**config.mk**
```make
export PLATFORM = ihp-sg13g2
export DESIGN_NAME = mem_port_arbiter
export DESIGN_NICKNAME = d
export VERILOG_FILES = /design/src/rtl/mem_port_arbiter.sv
export SDC_FILE = /design/constraint.sdc
export NUM_CORES = 1
export LEC_CHECK = 0
export BUFFER_PORTS_ARGS = -buffer_cell sg13g2_buf_4
export CORE_UTILIZATION = 50
export DETAILED_ROUTE_END_ITERATION = 8
export GPL_TIMING_DRIVEN = 0
export PLACE_DENSITY = 0.82
export RECOVER_POWER = 50
export SLEW_MARGIN = 10
export SYNTH_ARGS = -nofsm -noshare
export SYNTH_HDL_FRONTEND = slang
export SYNTH_SLANG_ARGS = --single-unit
```
**constraint.sdc**
```tcl
create_clock -name clk -period 1.9 [get_ports clk]
set_input_delay 0.095 -clock clk [delete_from_list [all_inputs] [get_ports clk]]
set_output_delay 0.095 -clock clk [all_outputs]
set_load 0.01 [all_outputs]
```
**src/rtl/mem_port_arbiter.sv**
```systemverilog
// Two-requester (IF/MEM) arbiter for a single memory port with bus timeout.
// Optional IF anti-starvation is enabled by defining ARB_FAIRNESS_EN.
module mem_port_arbiter #(
  parameter int TIMEOUT    = 15,
  parameter int FAIR_LIMIT = 4
) (
  input  logic        clk,
  input  logic        rst,
  input  logic        if_req,
  input  logic [31:0] if_addr,
  output logic [31:0] if_rdata,
  output logic        if_ack,
  input  logic        mem_rd,
  input  logic        mem_wr,
  input  logic [31:0] mem_addr,
  input  logic [31:0] mem_wdata,
  output logic [31:0] mem_rdata,
  output logic        mem_ack,
  output logic        bus_req,
  output logic        bus_we,
  output logic [31:0] bus_addr,
  output logic [31:0] bus_wdata,
  input  logic [31:0] bus_rdata,
  input  logic        bus_ready,
  output logic        stall_if,
  output logic        stall_mem,
  output logic        bus_err
);

  localparam int TW = $clog2(TIMEOUT + 1);

  typedef enum logic [1:0] {IDLE, BUSY_IF, BUSY_MEM, RESP} state_t;

  state_t        state_reg, state_next;
  logic [TW-1:0] timer_reg, timer_next;
  logic          bus_req_reg, bus_req_next;
  logic          bus_we_reg, bus_we_next;
  logic [31:0]   bus_addr_reg, bus_addr_next;
  logic [31:0]   bus_wdata_reg, bus_wdata_next;
  logic [31:0]   if_rdata_reg, if_rdata_next;
  logic [31:0]   mem_rdata_reg, mem_rdata_next;
  logic          if_ack_reg, if_ack_next;
  logic          mem_ack_reg, mem_ack_next;
  logic          bus_err_reg, bus_err_next;

  logic          mem_pend;
  logic          fair_block;
  logic          grant_mem, grant_if;
  logic          done, done_err;
  logic [31:0]   done_data;

  assign mem_pend  = mem_rd | mem_wr;
  assign grant_mem = (state_reg == IDLE) && mem_pend && !fair_block;
  assign grant_if  = (state_reg == IDLE) && if_req && !grant_mem;

`ifdef ARB_FAIRNESS_EN
  localparam int FW = $clog2(FAIR_LIMIT + 1);

  logic [FW-1:0] fair_reg, fair_next;

  // Once MEM has won FAIR_LIMIT times in a row over a waiting IF, IF goes next.
  assign fair_block = if_req && (fair_reg == FW'(FAIR_LIMIT));

  always_comb begin
    fair_next = fair_reg;
    if (state_reg == IDLE) begin
      if (!if_req || grant_if)
        fair_next = '0;
      else if (grant_mem)
        fair_next = fair_reg + FW'(1);
    end
  end

  always_ff @(posedge clk) begin
    if (rst)
      fair_reg <= '0;
    else
      fair_reg <= fair_next;
  end
`else
  // FAIR_LIMIT is meaningless here; this folds to a constant 0 (strict MEM priority).
  assign fair_block = (FAIR_LIMIT < 0);
`endif

  always_comb begin
    state_next     = state_reg;
    timer_next     = timer_reg;
    bus_req_next   = bus_req_reg;
    bus_we_next    = bus_we_reg;
    bus_addr_next  = bus_addr_reg;
    bus_wdata_next = bus_wdata_reg;
    if_rdata_next  = if_rdata_reg;
    mem_rdata_next = mem_rdata_reg;
    if_ack_next    = 1'b0;
    mem_ack_next   = 1'b0;
    bus_err_next   = 1'b0;
    done           = 1'b0;
    done_err       = 1'b0;
    done_data      = 32'h0;

    case (state_reg)
      IDLE: begin
        timer_next = '0;
        if (grant_mem) begin
          state_next     = BUSY_MEM;
          bus_req_next   = 1'b1;
          bus_we_next    = mem_wr;
          bus_addr_next  = mem_addr;
          bus_wdata_next = mem_wdata;
        end else if (grant_if) begin
          state_next    = BUSY_IF;
          bus_req_next  = 1'b1;
          bus_we_next   = 1'b0;
          bus_addr_next = if_addr;
        end
      end

      BUSY_IF, BUSY_MEM: begin
        // A ready on the last allowed cycle still counts as a normal completion.
        if (bus_ready) begin
          done      = 1'b1;
          done_data = bus_rdata;
        end else if (timer_reg == TW'(TIMEOUT - 1)) begin
          done     = 1'b1;
          done_err = 1'b1;
        end else begin
          timer_next = timer_reg + TW'(1);
        end

        if (done) begin
          state_next   = RESP;
          bus_req_next = 1'b0;
          bus_err_next = done_err;
          if (state_reg == BUSY_MEM) begin
            mem_ack_next = 1'b1;
            if (!bus_we_reg)
              mem_rdata_next = done_data;
          end else begin
            if_ack_next   = 1'b1;
            if_rdata_next = done_data;
          end
        end
      end

      RESP:    state_next = IDLE;
      default: state_next = IDLE;
    endcase
  end

  always_ff @(posedge clk) begin
    if (rst) begin
      state_reg     <= IDLE;
      timer_reg     <= '0;
      bus_req_reg   <= 1'b0;
      bus_we_reg    <= 1'b0;
      bus_addr_reg  <= 32'h0;
      bus_wdata_reg <= 32'h0;
      if_rdata_reg  <= 32'h0;
      mem_rdata_reg <= 32'h0;
      if_ack_reg    <= 1'b0;
      mem_ack_reg   <= 1'b0;
      bus_err_reg   <= 1'b0;
    end else begin
      state_reg     <= state_next;
      timer_reg     <= timer_next;
      bus_req_reg   <= bus_req_next;
      bus_we_reg    <= bus_we_next;
      bus_addr_reg  <= bus_addr_next;
      bus_wdata_reg <= bus_wdata_next;
      if_rdata_reg  <= if_rdata_next;
      mem_rdata_reg <= mem_rdata_next;
      if_ack_reg    <= if_ack_next;
      mem_ack_reg   <= mem_ack_next;
      bus_err_reg   <= bus_err_next;
    end
  end

  assign bus_req   = bus_req_reg;
  assign bus_we    = bus_we_reg;
  assign bus_addr  = bus_addr_reg;
  assign bus_wdata = bus_wdata_reg;
  assign if_rdata  = if_rdata_reg;
  assign mem_rdata = mem_rdata_reg;
  assign if_ack    = if_ack_reg;
  assign mem_ack   = mem_ack_reg;
  assign bus_err   = bus_err_reg;
  assign stall_if  = if_req & ~if_ack_reg;
  assign stall_mem = mem_pend & ~mem_ack_reg;

endmodule

```
Word-level counts from Yosys, hierarchy flattened. Index checks and enable logic that the tools add are counted.

Register bits: 139. Word-level logic and storage cells: 67. Output and inout port bits: 135.

Mux-type cells: 21. Bitwise logic cells: 9. Equal/unequal tests: 8. Reduce and logical (&&, ||, !) cells: 17. Add/subtract/negate cells: 1.

Operator list (number): 32-bit 2-to-1 mux (3); 1-bit 2-to-1 mux (10); 3-bit AND reduction (3); 4-bit 2-to-1 mux (2); 4-bit case mux with 2 select lines (1); 2-bit 2-to-1 mux (3); 2-bit != test (second input constant) (3); 1-bit inverter (6); 2-bit case mux with 3 select lines (1); 2-bit AND reduction (3); 4-bit by 1-bit adder with 4-bit output (second input constant) (1); 2-bit equality test (second input constant) (2); 4-bit equality test (second input constant) (1); 4-bit AND reduction (1); 2-bit nonzero test (2); 4-bit OR reduction (1); 1-bit logical AND (3); 3-bit by 2-bit != test with 1-bit output (second input constant) (1); 3-bit OR reduction (1); 1-bit AND (2); 2-bit by 1-bit equality test with 1-bit output (second input constant) (1); 2-bit logical NOT (1); 1-bit case mux with 2 select lines (1); 2-bit OR reduction (1); 2 further kinds (2).

Longest topological paths before layout. Gate-level depths: netlist of run 1.

Depth after elaboration: 7. Depth in mapped cells: 8. Depth with buffers taken out: 4.

Worst setup path after synthesis of run 1. Ideal clock, no wire load.

Path type: register -> register. From: register state_reg[1]. To: register bus_addr_reg[10], in the netlist bus_addr[10]. Library setup time: 138 ps. Arrival: 817 ps. Stages on the path, launching flop included: 8. Period minus slack after synthesis: 955 ps. Slack: 945 ps. Cells stage by stage: dfrbpq_1 > buf_16 > nor2_2 > and2_2 > buf_16 > buf_16 > a21oi_2 > a221oi_1.

Word-level cells in the longest chain between the ends: 6. Elaborated cells on any way between the ends: 8. Classes of those cells: mux (1); reduce/logical (7).

RTL lines: start, declared (line 34) `state_t state_reg, state_next;`; start signal, assigned (line 164) `state_reg <= state_next;`; 2-bit logical NOT (*) (line 53, 54, 101); 1-bit logical AND (line 53) `assign grant_mem = (state_reg == IDLE) && mem_pend && !fair_block;`; 1-bit logical NOT (line 54) `assign grant_if = (state_reg == IDLE) && if_req && !grant_mem;`; 1-bit logical AND (line 54); 2-bit nonzero test (no source line); 2-bit AND reduction (no source line); end signal, assigned (line 168) `bus_addr_reg <= bus_addr_next;`; end, declared (line 38) `logic [31:0] bus_addr_reg, bus_addr_next;`.

Every way passes the cells marked *; elsewhere a longest branch is shown, timed or not. A chain may end at the register's enable or synchronous reset.

Final worst setup path of run 1.
From: register state_reg[1]. To: register bus_addr_reg[1], in the netlist bus_addr[1].

Same word-level chain as after synthesis.

==> impl_metrics.csv, run 1 <==
group,metric,value,unit
final_layout,multi_input_area,0.00438,mm2
clock_network,cts_buffers,49,
placed_design,placed_cells,1150,
yosys,synthCells,684,
route,drt-metal2-wl,22200,um
sta,setup_viol,0,
clock_network,cts_buffer_depth,3,
yosys,yosysSeqAreaShare,0.545,
critical_path,cp-start-kind,"flip-flop",
critical_path,cp_max_fo,8,
pwr,powerDensity,487,mW/mm2
route,wl_per_cell,31.0,um
yosys,synth_area,0.0125,mm2
sta,finalHoldViolCount,0,
final_layout,instances_no_fill,1341,
global_route,grt_start_max_net_pins,17,
clock_network,tritoncts,"done",
critical_path,regToRegSetupSlack,0.14,ns
critical_path,worst_path_most_repeated_cell,"nand2_1",
route,drt_iter0_drc,613,
floorplan,rows,41,
floorplan,coreArea,0.0244,mm2
critical_path,arrival,2.01,ns
global_route,gr-total-overflow,0,
route,via_per_inst,5.79,
critical_path,r2r_end,"bus_addr[1]$_SDFFE_PP0P_",
sta,fin_ws,0.137,ns
route,dr.pass1.iters,6,
pwr,power.total,10.1,mW
clock_network,cts_root_buf,"buf_8",
global_route,grt_util_all_layers,0.148,
yosys,synth_seq_cells,139,
final_layout,drive_gt1_frac,0.245,
final_layout,layout.nets,1466,
pwr,p_leak,455,nW
clock_network,path_clk_slew,0.03,ns
critical_path,cp_slowest_stage_delay,0.42,ns
yosys,yosysUniqueCellTypes,32,
final_layout,regArea,0.00681,mm2
route,vias,7766,
placed_design,dp_worst_setup_slack,-0.0759,ns
final_layout,antenna_cells,0,
final_layout,areaGrowthSynthToFinish,66.1,%
critical_path,worstPathCellList,"buf_16 -> buf_2 -> nor2_2 -> nand2_1 -> buf_8 -> buf_1 -> nand2_1 -> a221oi_1 -> dlygate4sd3_1",
placed_design,io_buffer_count,266,
route,drt-total-wl,41600,um
placed_design,place_congestion,0.535,
clock_network,clock_sinks,139,
yosys,synth_top_area_frac,0.545,
critical_path,required,2.15,ns
hold_path,hold_path_class,"primary input to flip-flop",
sta,rsz0062_at_grt,"no",
sta,finalCriticalPeriod,1.76,ns
floorplan,ios,269,
floorplan,dieHeight,193,um
placed_design,place_hpwl,27200,um
yosys,ys_warn_count,1,
run_status,status,"complete, but fails checks",
hold_path,hold_depth,5,
final_layout,layout_commonest_cell,"buf_1",
sta,post-route-period-util,0.928,
final_layout,fin_util,0.851,
sta,slew_headroom,0.878,
yosys,yosysTopAreaCell,"dfrbpq_1",
clock_network,cts_max_level,5,
sta,drv_fanout,1,
final_layout,final_cell_mix,"buf_1, buf_4, dfrbpq_1, tiehi, dlygate4sd3_1",
sta,fin_skew,0.00650,ns
global_route,grt_pass1_wl,61000,um
floorplan,initial_core_util,0.512,
final_layout,nFillCells,779,
route,wl_metal4,2510,um
clock_network,clk_latency,0.37,ns
route,drcViolationCount,0,
floorplan,tap_cells,0,
hold_path,hold_start,"mem_rd",
critical_path,reg2regPathDepth,9,
route,final_antenna_net_count,0,
critical_path,path_class,"flip-flop to flip-flop",
flow_run,maxCapViolations,0,
floorplan,fp.dieW,193,um
sta,worstMarginPinSlew,0.305,ns
critical_path,crit_slowest_cell,"dlygate4sd3_1",
critical_path,end_kind,"flip-flop",
route,wl_metal3,16800,um
critical_path,r2r-start,"state_reg[1]$_SDFFE_PP0P_",
yosys,syn_avg_cell_area,18.3,um2
yosys,synthTopCellsByArea,"dfrbpq_1, a21oi_2, nand2_1, a21oi_1, o21ai_1",
sta,report.final.slew_viol_count,0,
sta,max_freq,567,MHz
run_status,violations,"fanout limit",
hold_path,holdPathEnd,"state_reg[1]$_SDFFE_PP0P_",
global_route,antenna_found_initial,0,
floorplan,die-area,0.0373,mm2
pwr,peakVddDrop,7720,uV
global_route,grt_pass1_vias,7651,
power by group:
| group | switching [mW] | internal [mW] |
|---|---|---|
| clock network | 1.13 | 2.51 |
| logic | 1.03 | 0.948 |
| registers | 0.115 | 4.38 |
| total | 2.27 | 7.84 |
layer usage:
metal,up-vias,global-route usage,share of wire
Metal2,3745,0.400,0.53
Metal1,3645,-,-
Metal5,-,0,0.0011
Metal3,370,0.207,0.41
Metal4,6,0.00502,0.060
worst max path at each step:
stage / startpoint / to / slack (ns) / cells past startpoint
after detailed placement: state_reg[1]$_SDFFE_PP0P_ / bus_addr[5]$_SDFFE_PP0P_ / -0.08 / 10
final: state_reg[1]$_SDFFE_PP0P_ / bus_addr[1]$_SDFFE_PP0P_ / 0.14 / 9
after CTS: state_reg[1]$_SDFFE_PP0P_ / bus_addr[26]$_SDFFE_PP0P_ / 0.03 / 10
after global placement: state_reg[1]$_SDFFE_PP0P_ / mem_rdata[20]$_SDFFE_PP0P_ / 0.82 / 6
after global routing: state_reg[1]$_SDFFE_PP0P_ / bus_addr[1]$_SDFFE_PP0P_ / 0.05 / 9
after floorplan: state_reg[1]$_SDFFE_PP0P_ / bus_addr[10]$_SDFFE_PP0P_ / 0.94 / 7
cell type report:
cell class	instances	share of cell area
Buffer	69	0.0521
Inverter	39	0.0105
Multi-Input combinational cell	436	0.211
Clock buffer	49	0.0724
Sequential cell	139	0.328
Tie cell	139	0.0486
Timing Repair Buffer	459	0.275
Clock inverter	11	0.00288
synth_stat cells:
| cell type | instances |
|---|---|
| buf_8 | 19 |
| mux2_1 | 1 |
| nor3_2 | 1 |
| o21ai_1 | 69 |
| buf_4 | 8 |
| buf_2 | 17 |
| nand3b_1 | 2 |
| a21o_1 | 1 |
| nor3_1 | 4 |
| nor4_1 | 1 |
| and2_1 | 4 |
| dfrbpq_1 | 139 |
| tiehi | 1 |
| nand3_1 | 34 |
| nor2b_1 | 3 |
| a22oi_1 | 2 |
| nor2_2 | 2 |
| inv_1 | 38 |
| or2_1 | 2 |
| and2_2 | 1 |
| a221oi_1 | 35 |
| buf_1 | 20 |
| nor2_1 | 5 |
| xor2_1 | 1 |
| nand2b_1 | 3 |
| and4_1 | 1 |
| nand2_2 | 30 |
| a21oi_1 | 74 |
| nand2_1 | 101 |
| a21oi_2 | 59 |
| buf_16 | 5 |
| inv_4 | 1 |
cell families (layout without fill, tap and decap cells):
kind of cell           after synthesis  after routing  synth area share
XOR/XNOR                             1              1           0.00116
buffers and inverters              108            627             0.105
other                                1            139          0.000580
multiplexers                         1              1           0.00145
AND/OR/NAND/NOR                    194            194             0.132
AO/OA/AOI/OAI                      240            240             0.216
flip-flops                         139            139             0.545
critical path: cells and delay by family, from the launching register on:
kind / cells / cell delay, ns
flops: 1 / 0.21
buf+inv: 5 / 0.96
compound gates: 1 / 0.17
simple gates: 3 / 0.30
timing repair:
action                                 CTS  global route
setup endpoints to repair               16            19
hold buffers                           131             0
setup buffers                            0             0
resized for setup                        1             6
pin swaps                                0             1
gates cloned                             0             0
endpoints found under the hold margin  131             0
stage by stage:
| step | setup TNS [ns] | instance area (um2) | hold slack (ns) |
|---|---|---|---|
| floorplan | 0 | 13500 | 0.194 |
| global placement | 0 | 17400 | 0.264 |
| detailed placement | -0.472 | 17800 | 0.265 |
| CTS | 0 | 21500 | 0.142 |
| global route | 0 | 20800 | 0.177 |
| finish | 0 | 20800 | 0.167 |
(Power assumes the default switching activity.)
==> inputs of run 2 (changes only) <==
--- a/config.mk
+++ b/config.mk
@@ -5,11 +5,12 @@
 export SDC_FILE = /design/constraint.sdc
 export NUM_CORES = 1
 export LEC_CHECK = 0
+export ABC_AREA = 1
 export BUFFER_PORTS_ARGS = -buffer_cell sg13g2_buf_4
 export CORE_UTILIZATION = 50
 export DETAILED_ROUTE_END_ITERATION = 8
 export GPL_TIMING_DRIVEN = 0
-export PLACE_DENSITY = 0.82
+export PLACE_DENSITY = 0.83
 export RECOVER_POWER = 50
 export SLEW_MARGIN = 10
 export SYNTH_ARGS = -nofsm -noshare
==> run 2 against run 1 <==
  * The run still ends with fanout limit unresolved
  * Total power is 24% higher
  * First-iteration DRC count is 20% higher
  * Worst setup slack worse by 0.070 ns
  * Clock power hardly changed
  * Clock skew hardly changed
  * Critical endpoint is now bus_addr[19]$_SDFFE_PP0P_
  * Global-route usage is 1.2 points higher
  * Register-to-register slack worse by 0.07 ns
  * Maximum frequency is 3.8% lower
  * Synthesized area is 6.0% lower
  * Largest cell class unchanged
  * Combinational power is 83% higher
==> impl_metrics.csv, run 2 <==
group,metric,value,unit
final_layout,layout_commonest_cell,"buf_1",
placed_design,placed_cells,1170,
route,vias,7757,
sta,setup_viol,0,
pwr,intPower,9.06,mW
pwr,peakVddDrop,12400,uV
pwr,p_leak,420,nW
placed_design,place_hpwl,26800,um
critical_path,required,2.15,ns
yosys,synth_top_area_frac,0.579,
route,drt-total-wl,42900,um
clock_network,cts_setup_buffers,0,
yosys,synth_xor_area_frac,0.00123,
critical_path,crit_start,"state_reg[1]$_SDFFE_PP0P_",
pwr,powerDensity,639,mW/mm2
floorplan,rows,40,
yosys,synthTopCellsByArea,"dfrbpq_1, a21oi_1, nand2b_1, nand2_1, o21ai_1",
pwr,p_sw,3.49,mW
yosys,synthSimpleGateAreaFrac,0.195,
yosys,yosysUniqueCellTypes,23,
pwr,p_sw_frac,0.278,
critical_path,path_class,"flip-flop to flip-flop",
critical_path,path_buf_inv,6,
floorplan,coreArea,0.0231,mm2
sta,post-route-period-util,0.965,
sta,finalHoldViolCount,0,
global_route,grt_busiest_layer,"Metal2",
placed_design,place_congestion,0.596,
critical_path,cp_max_fo,8,
floorplan,die-area,0.0355,mm2
critical_path,arrival,2.08,ns
global_route,gr-total-overflow,0,
global_route,metal2_usage,0.427,
critical_path,crit_slowest_cell,"dlygate4sd3_1",
clock_network,cts_buffer_depth,3,
final_layout,antenna_cells,0,
sta,fin_ws,0.0672,ns
final_layout,drive_gt1_frac,0.165,
final_layout,final_cell_mix,"buf_1, dfrbpq_1, tiehi, a21oi_1, buf_4",
sta,max_freq,546,MHz
route,final_antenna_net_count,0,
clock_network,tritoncts,"done",
final_layout,postLayoutCellArea,0.0196,mm2
yosys,yosysTopAreaCell,"dfrbpq_1",
sta,fin_skew,0.00607,ns
placed_design,io_buffer_count,266,
global_route,gr-usage-metal4,0.0152,
global_route,antenna_found_initial,0,
run_status,violations,"fanout limit",
clock_network,cts_root_buf,"buf_8",
global_route,grt_start_max_net_pins,17,
global_route,grt_util_metal3,0.223,
final_layout,layout.nets,1467,
route,drcViolationCount,0,
yosys,synth_seq_cells,139,
yosys,synth_ff_type,"dfrbpq_1",
floorplan,initial_core_util,0.509,
critical_path,r2r-start,"state_reg[1]$_SDFFE_PP0P_",
yosys,yosys-top-cells-count,"dfrbpq_1, a21oi_1, nand2_1",
critical_path,worstPathCellList,"nor2_2 -> nand2_2 -> buf_8 -> buf_2 -> inv_2 -> buf_2 -> buf_1 -> nand2b_1 -> nand3_1 -> dlygate4sd3_1 -> a21oi_1",
sta,finalCriticalPeriod,1.83,ns
critical_path,cp-start-kind,"flip-flop",
yosys,synth_compound_area_frac,0.150,
yosys,synth_most_common_cell,"dfrbpq_1",
yosys,synthCells,715,
global_route,grt_pass1_vias,7778,
critical_path,cp_top_family,"buffers and inverters",
clock_network,cts_buffers,49,
yosys,synth_mux_area_frac,0,
global_route,grt_pass1_wl,63100,um
hold_path,hold_path_class,"primary input to flip-flop",
yosys,yosysSeqAreaShare,0.579,
final_layout,instances_no_fill,1342,
sta,slew_headroom,0.905,
pwr,power.total,12.6,mW
sta,report.final.slew_viol_count,0,
floorplan,dieHeight,188,um
pwr,seq_power_share,0.418,
sta,worstMarginPinSlew,0.238,ns
clock_network,path_clk_slew,0.03,ns
floorplan,ios,269,
run_status,status,"complete, but fails checks",
hold_path,hold_start,"if_addr[1]",
yosys,ys_warn_count,1,
clock_network,clock_sinks,139,
critical_path,worst_path_most_repeated_cell,"buf_2",
floorplan,tap_cells,0,
pwr,clockPowerShare,0.292,
route,dr.pass1.iters,5,
sta,drv_fanout,1,
flow_run,maxCapViolations,0,
placed_design,placed_area,0.0170,mm2
yosys,synth_area,0.0118,mm2
yosys,synth_comb_area_leader,"simple AND/OR/NAND/NOR gates",
yosys,syn_avg_cell_area,16.4,um2
clock_network,clk_latency,0.37,ns
placed_design,dp_worst_setup_slack,0.364,ns
critical_path,end_kind,"flip-flop",
final_layout,nFillCells,746,
route,wl_per_cell,32.0,um
clock_network,cts_max_level,5,
route,via_per_inst,5.78,
route,drt_iter0_drc,736,
global_route,grt_util_all_layers,0.160,
final_layout,areaGrowthSynthToFinish,67.0,%
critical_path,cp_slowest_stage_delay,0.38,ns
pwr,combPwrFrac,0.289,
sta,fin_setup_tns,0,ns
floorplan,fp.dieW,188,um
[run 2: changes by cell type in the layout (fill, tap and decap cells not counted), moves of 6 or more]
cell           delta
nand2b_1         +82
nor2_1           +13
a21oi_2          -59
nand2_1           +6
o21ai_1          -11
dlygate4sd3_1    -19
buf_8            -11
nor3_1           +10
a221oi_1         -35
nand3_1          +10
a21oi_1          +61
nand2_2          -27
inv_1             +9
[run 2: cells by family after synthesis]
group	after synthesis
buffers and inverters	105
and+or+nand+nor	275
xor gates and xnor gates	1
other	1
AOI/OAI and AO/OA	194
DFF	139
[run 2: path summary, 6_finish.rpt]
| check | to | slack, ns | depth (start not counted) |
|---|---|---|---|
| hold / removal | bus_addr[1]$_SDFFE_PP0P_ | 0.01 | 4 |
| hold reg to reg | bus_wdata[3]$_SDFFE_PP0P_ | 0.29 | 2 |
| setup / recovery | bus_addr[19]$_SDFFE_PP0P_ | 0.07 | 11 |
| setup reg to reg | bus_addr[19]$_SDFFE_PP0P_ | 0.07 | 11 |
[run 2: routing by layer]
metal	share of wire	wire length [um]
Metal2	0.52	22300
Metal3	0.40	17300
Metal4	0.075	3220
Metal5	0.00035	15
[run 2: area by class of cell]
type,instances,area (um2),share of cell area
sequential,139,6810,0.347
timing repair buffer,429,5320,0.271
multi-input combinational,470,4060,0.207
clock buffer,49,1500,0.0766
tie,139,1010,0.0514
buffer,54,573,0.0292
inverter,51,299,0.0152
clock inverter,11,59.9,0.00305
[run 2: repair_timing]
item | CTS | global route
endpoints found under the hold margin | 119 | 0
setup endpoints to repair | 0 | 17
hold buffers | 112 | 0
resized for setup | 0 | 5
[run 2: worst register-to-register path, delay by kind of cell (launching register included)]
kind,cells,stage delay (ns)
AO/OA/AOI/OAI,1,0.06
buffers and inverters,6,1.02
flip-flops,1,0.20
AND/OR/NAND/NOR,4,0.44
[run 2: power groups by stage]
| stage | Combinational [mW] | Clock [mW] | Sequential, mW |
|---|---|---|---|
| after CTS | 3.74 | 3.60 | 5.25 |
| after floorplan | 1.47 | 0 | 5.35 |
| after detailed placement | 3.28 | 0 | 5.27 |
| final | 3.63 | 3.67 | 5.25 |
| after global routing | 3.90 | 3.81 | 5.29 |
| after global placement | 3.06 | 0 | 5.24 |
[run 2: metrics by stage]
stage | hold slack, ns | utilization
2_1_floorplan | 0.210 | -
3_3_place_gp | 0.278 | 0.720
3_5_place_dp | 0.278 | 0.736
4_1_cts | 0.000899 | 0.883
5_1_grt | 0.00250 | 0.851
6_report | 0.0104 | 0.851
==> inputs of run 3 (changes only) <==
==> constraint.sdc (replaced) <==
create_clock -name clk -period 2.3 [get_ports clk]
set_input_delay 0.115 -clock clk [delete_from_list [all_inputs] [get_ports clk]]
set_output_delay 0.115 -clock clk [all_outputs]
set_load 0.01 [all_outputs]
==> run 3 against run 2 <==
  * The flow still finishes with violations (fanout limit)
  * Combinational power shrank 24%
  * Clock-buffer cell count unchanged
  * Sequential share of layout area rose by 0.88 points
  * Hold slack gained 0.0050 ns
  * First-iteration DRC count fell by 1.2%
==> impl_metrics.csv, run 3 (synthesized netlist as in run 2, its figures left out) <==
group,metric,value,unit
sta,setup_viol,0,
floorplan,coreArea,0.0231,mm2
pwr,combPwrFrac,0.273,
placed_design,placed_area,0.0170,mm2
flow_run,maxCapViolations,0,
sta,max_freq,509,MHz
run_status,violations,"fanout limit",
floorplan,tap_cells,0,
final_layout,postLayoutCellArea,0.0191,mm2
sta,rsz0062_at_grt,"no",
route,drt-total-wl,40400,um
route,via_per_inst,5.68,
sta,drv_fanout,1,
pwr,intPower,7.32,mW
floorplan,initial_core_util,0.509,
sta,report.final.slew_viol_count,0,
final_layout,layout_commonest_cell,"buf_1",
critical_path,r2r-start,"state_reg[1]$_SDFFE_PP0P_",
route,drcViolationCount,0,
placed_design,placed_cells,1170,
sta,finalCriticalPeriod,1.96,ns
clock_network,cts_root_buf,"buf_8",
sta,slew_headroom,0.905,
sta,post-route-period-util,0.854,
global_route,antenna_found_initial,0,
pwr,peakVddDrop,13300,uV
clock_network,cts_buffers,49,
global_route,gr-total-overflow,0,
route,vias,7445,
final_layout,antenna_cells,0,
final_layout,final_cell_mix,"buf_1, dfrbpq_1, tiehi, a21oi_1, buf_4",
critical_path,end_kind,"flip-flop",
critical_path,arrival,2.20,ns
clock_network,clock_sinks,139,
global_route,grt_start_max_net_pins,17,
run_status,status,"complete, but fails checks",
final_layout,nFillCells,823,
sta,worstMarginPinSlew,0.237,ns
hold_path,hold_start,"bus_rdata[12]",
pwr,clockPowerShare,0.298,
route,final_antenna_net_count,0,
critical_path,worstPathCellList,"nor2_2 -> nand2_2 -> buf_8 -> buf_1 -> o21ai_1 -> buf_8 -> buf_8 -> buf_1 -> nand3_1 -> dlygate4sd3_1 -> a21oi_1",
hold_path,hold_path_class,"primary input to flip-flop",
placed_design,place_congestion,0.596,
global_route,grt_pass1_vias,7471,
pwr,p_sw_frac,0.273,
final_layout,layout.nets,1436,
critical_path,crit_start,"state_reg[1]$_SDFFE_PP0P_",
critical_path,required,2.54,ns
final_layout,areaGrowthSynthToFinish,62.9,%
final_layout,regArea,0.00681,mm2
floorplan,die-area,0.0355,mm2
global_route,grt_pass1_wl,59700,um
clock_network,cts_hold_buf,81,
floorplan,dieHeight,188,um
final_layout,drive_gt1_frac,0.165,
sta,fin_setup_tns,0,ns
sta,fin_skew,0.00565,ns
placed_design,place_hpwl,26800,um
pwr,seq_power_share,0.429,
clock_network,cts_setup_buffers,0,
clock_network,clk_latency,0.37,ns
pwr,p_sw,2.75,mW
critical_path,path_class,"flip-flop to flip-flop",
clock_network,path_clk_slew,0.03,ns
floorplan,fp.dieW,188,um
final_layout,fin_util,0.830,
clock_network,post_cts_resized,0,
route,dr.pass1.iters,5,
final_layout,multi_input_area,0.00406,mm2
route,wl_per_cell,30.8,um
clock_network,cts_buffer_depth,3,
global_route,grt_util_all_layers,0.150,
critical_path,worst_path_most_repeated_cell,"buf_8",
pwr,p_leak,431,nW
critical_path,crit_slowest_cell,"dlygate4sd3_1",
placed_design,io_buffer_count,266,
sta,finalHoldViolCount,0,
floorplan,rows,40,
floorplan,ios,269,
critical_path,cp_max_fo,8,
clock_network,tritoncts,"done",
sta,hold_slack,0.0154,ns
critical_path,cp_slowest_stage_delay,0.45,ns
critical_path,cp-start-kind,"flip-flop",
final_layout,instances_no_fill,1311,
route,drt_iter0_drc,727,
clock_network,cts_max_level,5,
pwr,powerDensity,526,mW/mm2
## run 3: stage by stage
step	setup slack, ns	total power, mW
after floorplan	1.34	5.64
after global placement	1.21	6.86
after detailed placement	0.764	7.07
after CTS	0.487	10.2
after global routing	0.195	10.4
final	0.336	10.1
## run 3: layer usage
layer | wire length [um] | vias up | GRT usage
Metal5 | 23 | - | 0
Metal1 | - | 3513 | -
Metal3 | 16400 | 354 | 0.213
Metal4 | 2750 | 6 | 0.0149
Metal2 | 21200 | 3572 | 0.396
## run 3: final cells by class
class / instances / share of cell area
sequential: 139 / 0.356
inverter: 51 / 0.0156
timing repair buffer: 398 / 0.253
clock buffer: 49 / 0.0786
clock inverter: 11 / 0.00313
multi-input combinational: 470 / 0.212
buffer: 54 / 0.0299
tie: 139 / 0.0527
## run 3: worst max-delay path: cells and delay by family (launching register included)
kind,cells,cell delay [ns]
flip-flops,1,0.20
AND/OR/NAND/NOR,3,0.39
buffers and inverters,6,1.09
AO/OA/AOI/OAI,2,0.16
## run 3: power groups by stage
stage	logic, mW	registers [mW]	clock network, mW
after global placement	2.53	4.33	0
after floorplan	1.22	4.42	0
after CTS	2.90	4.33	2.97
after detailed placement	2.71	4.36	0
final	2.75	4.32	3.00
after global routing	2.96	4.36	3.12
## run 3: worst paths after layout
kind	to	depth (start not counted)	slack, ns
max	bus_addr[16]$_SDFFE_PP0P_	11	0.34
min	if_rdata[12]$_SDFFE_PP0P_	5	0.02
max reg2reg	bus_addr[16]$_SDFFE_PP0P_	11	0.34
min reg2reg	bus_wdata[25]$_SDFFE_PP0P_	2	0.28
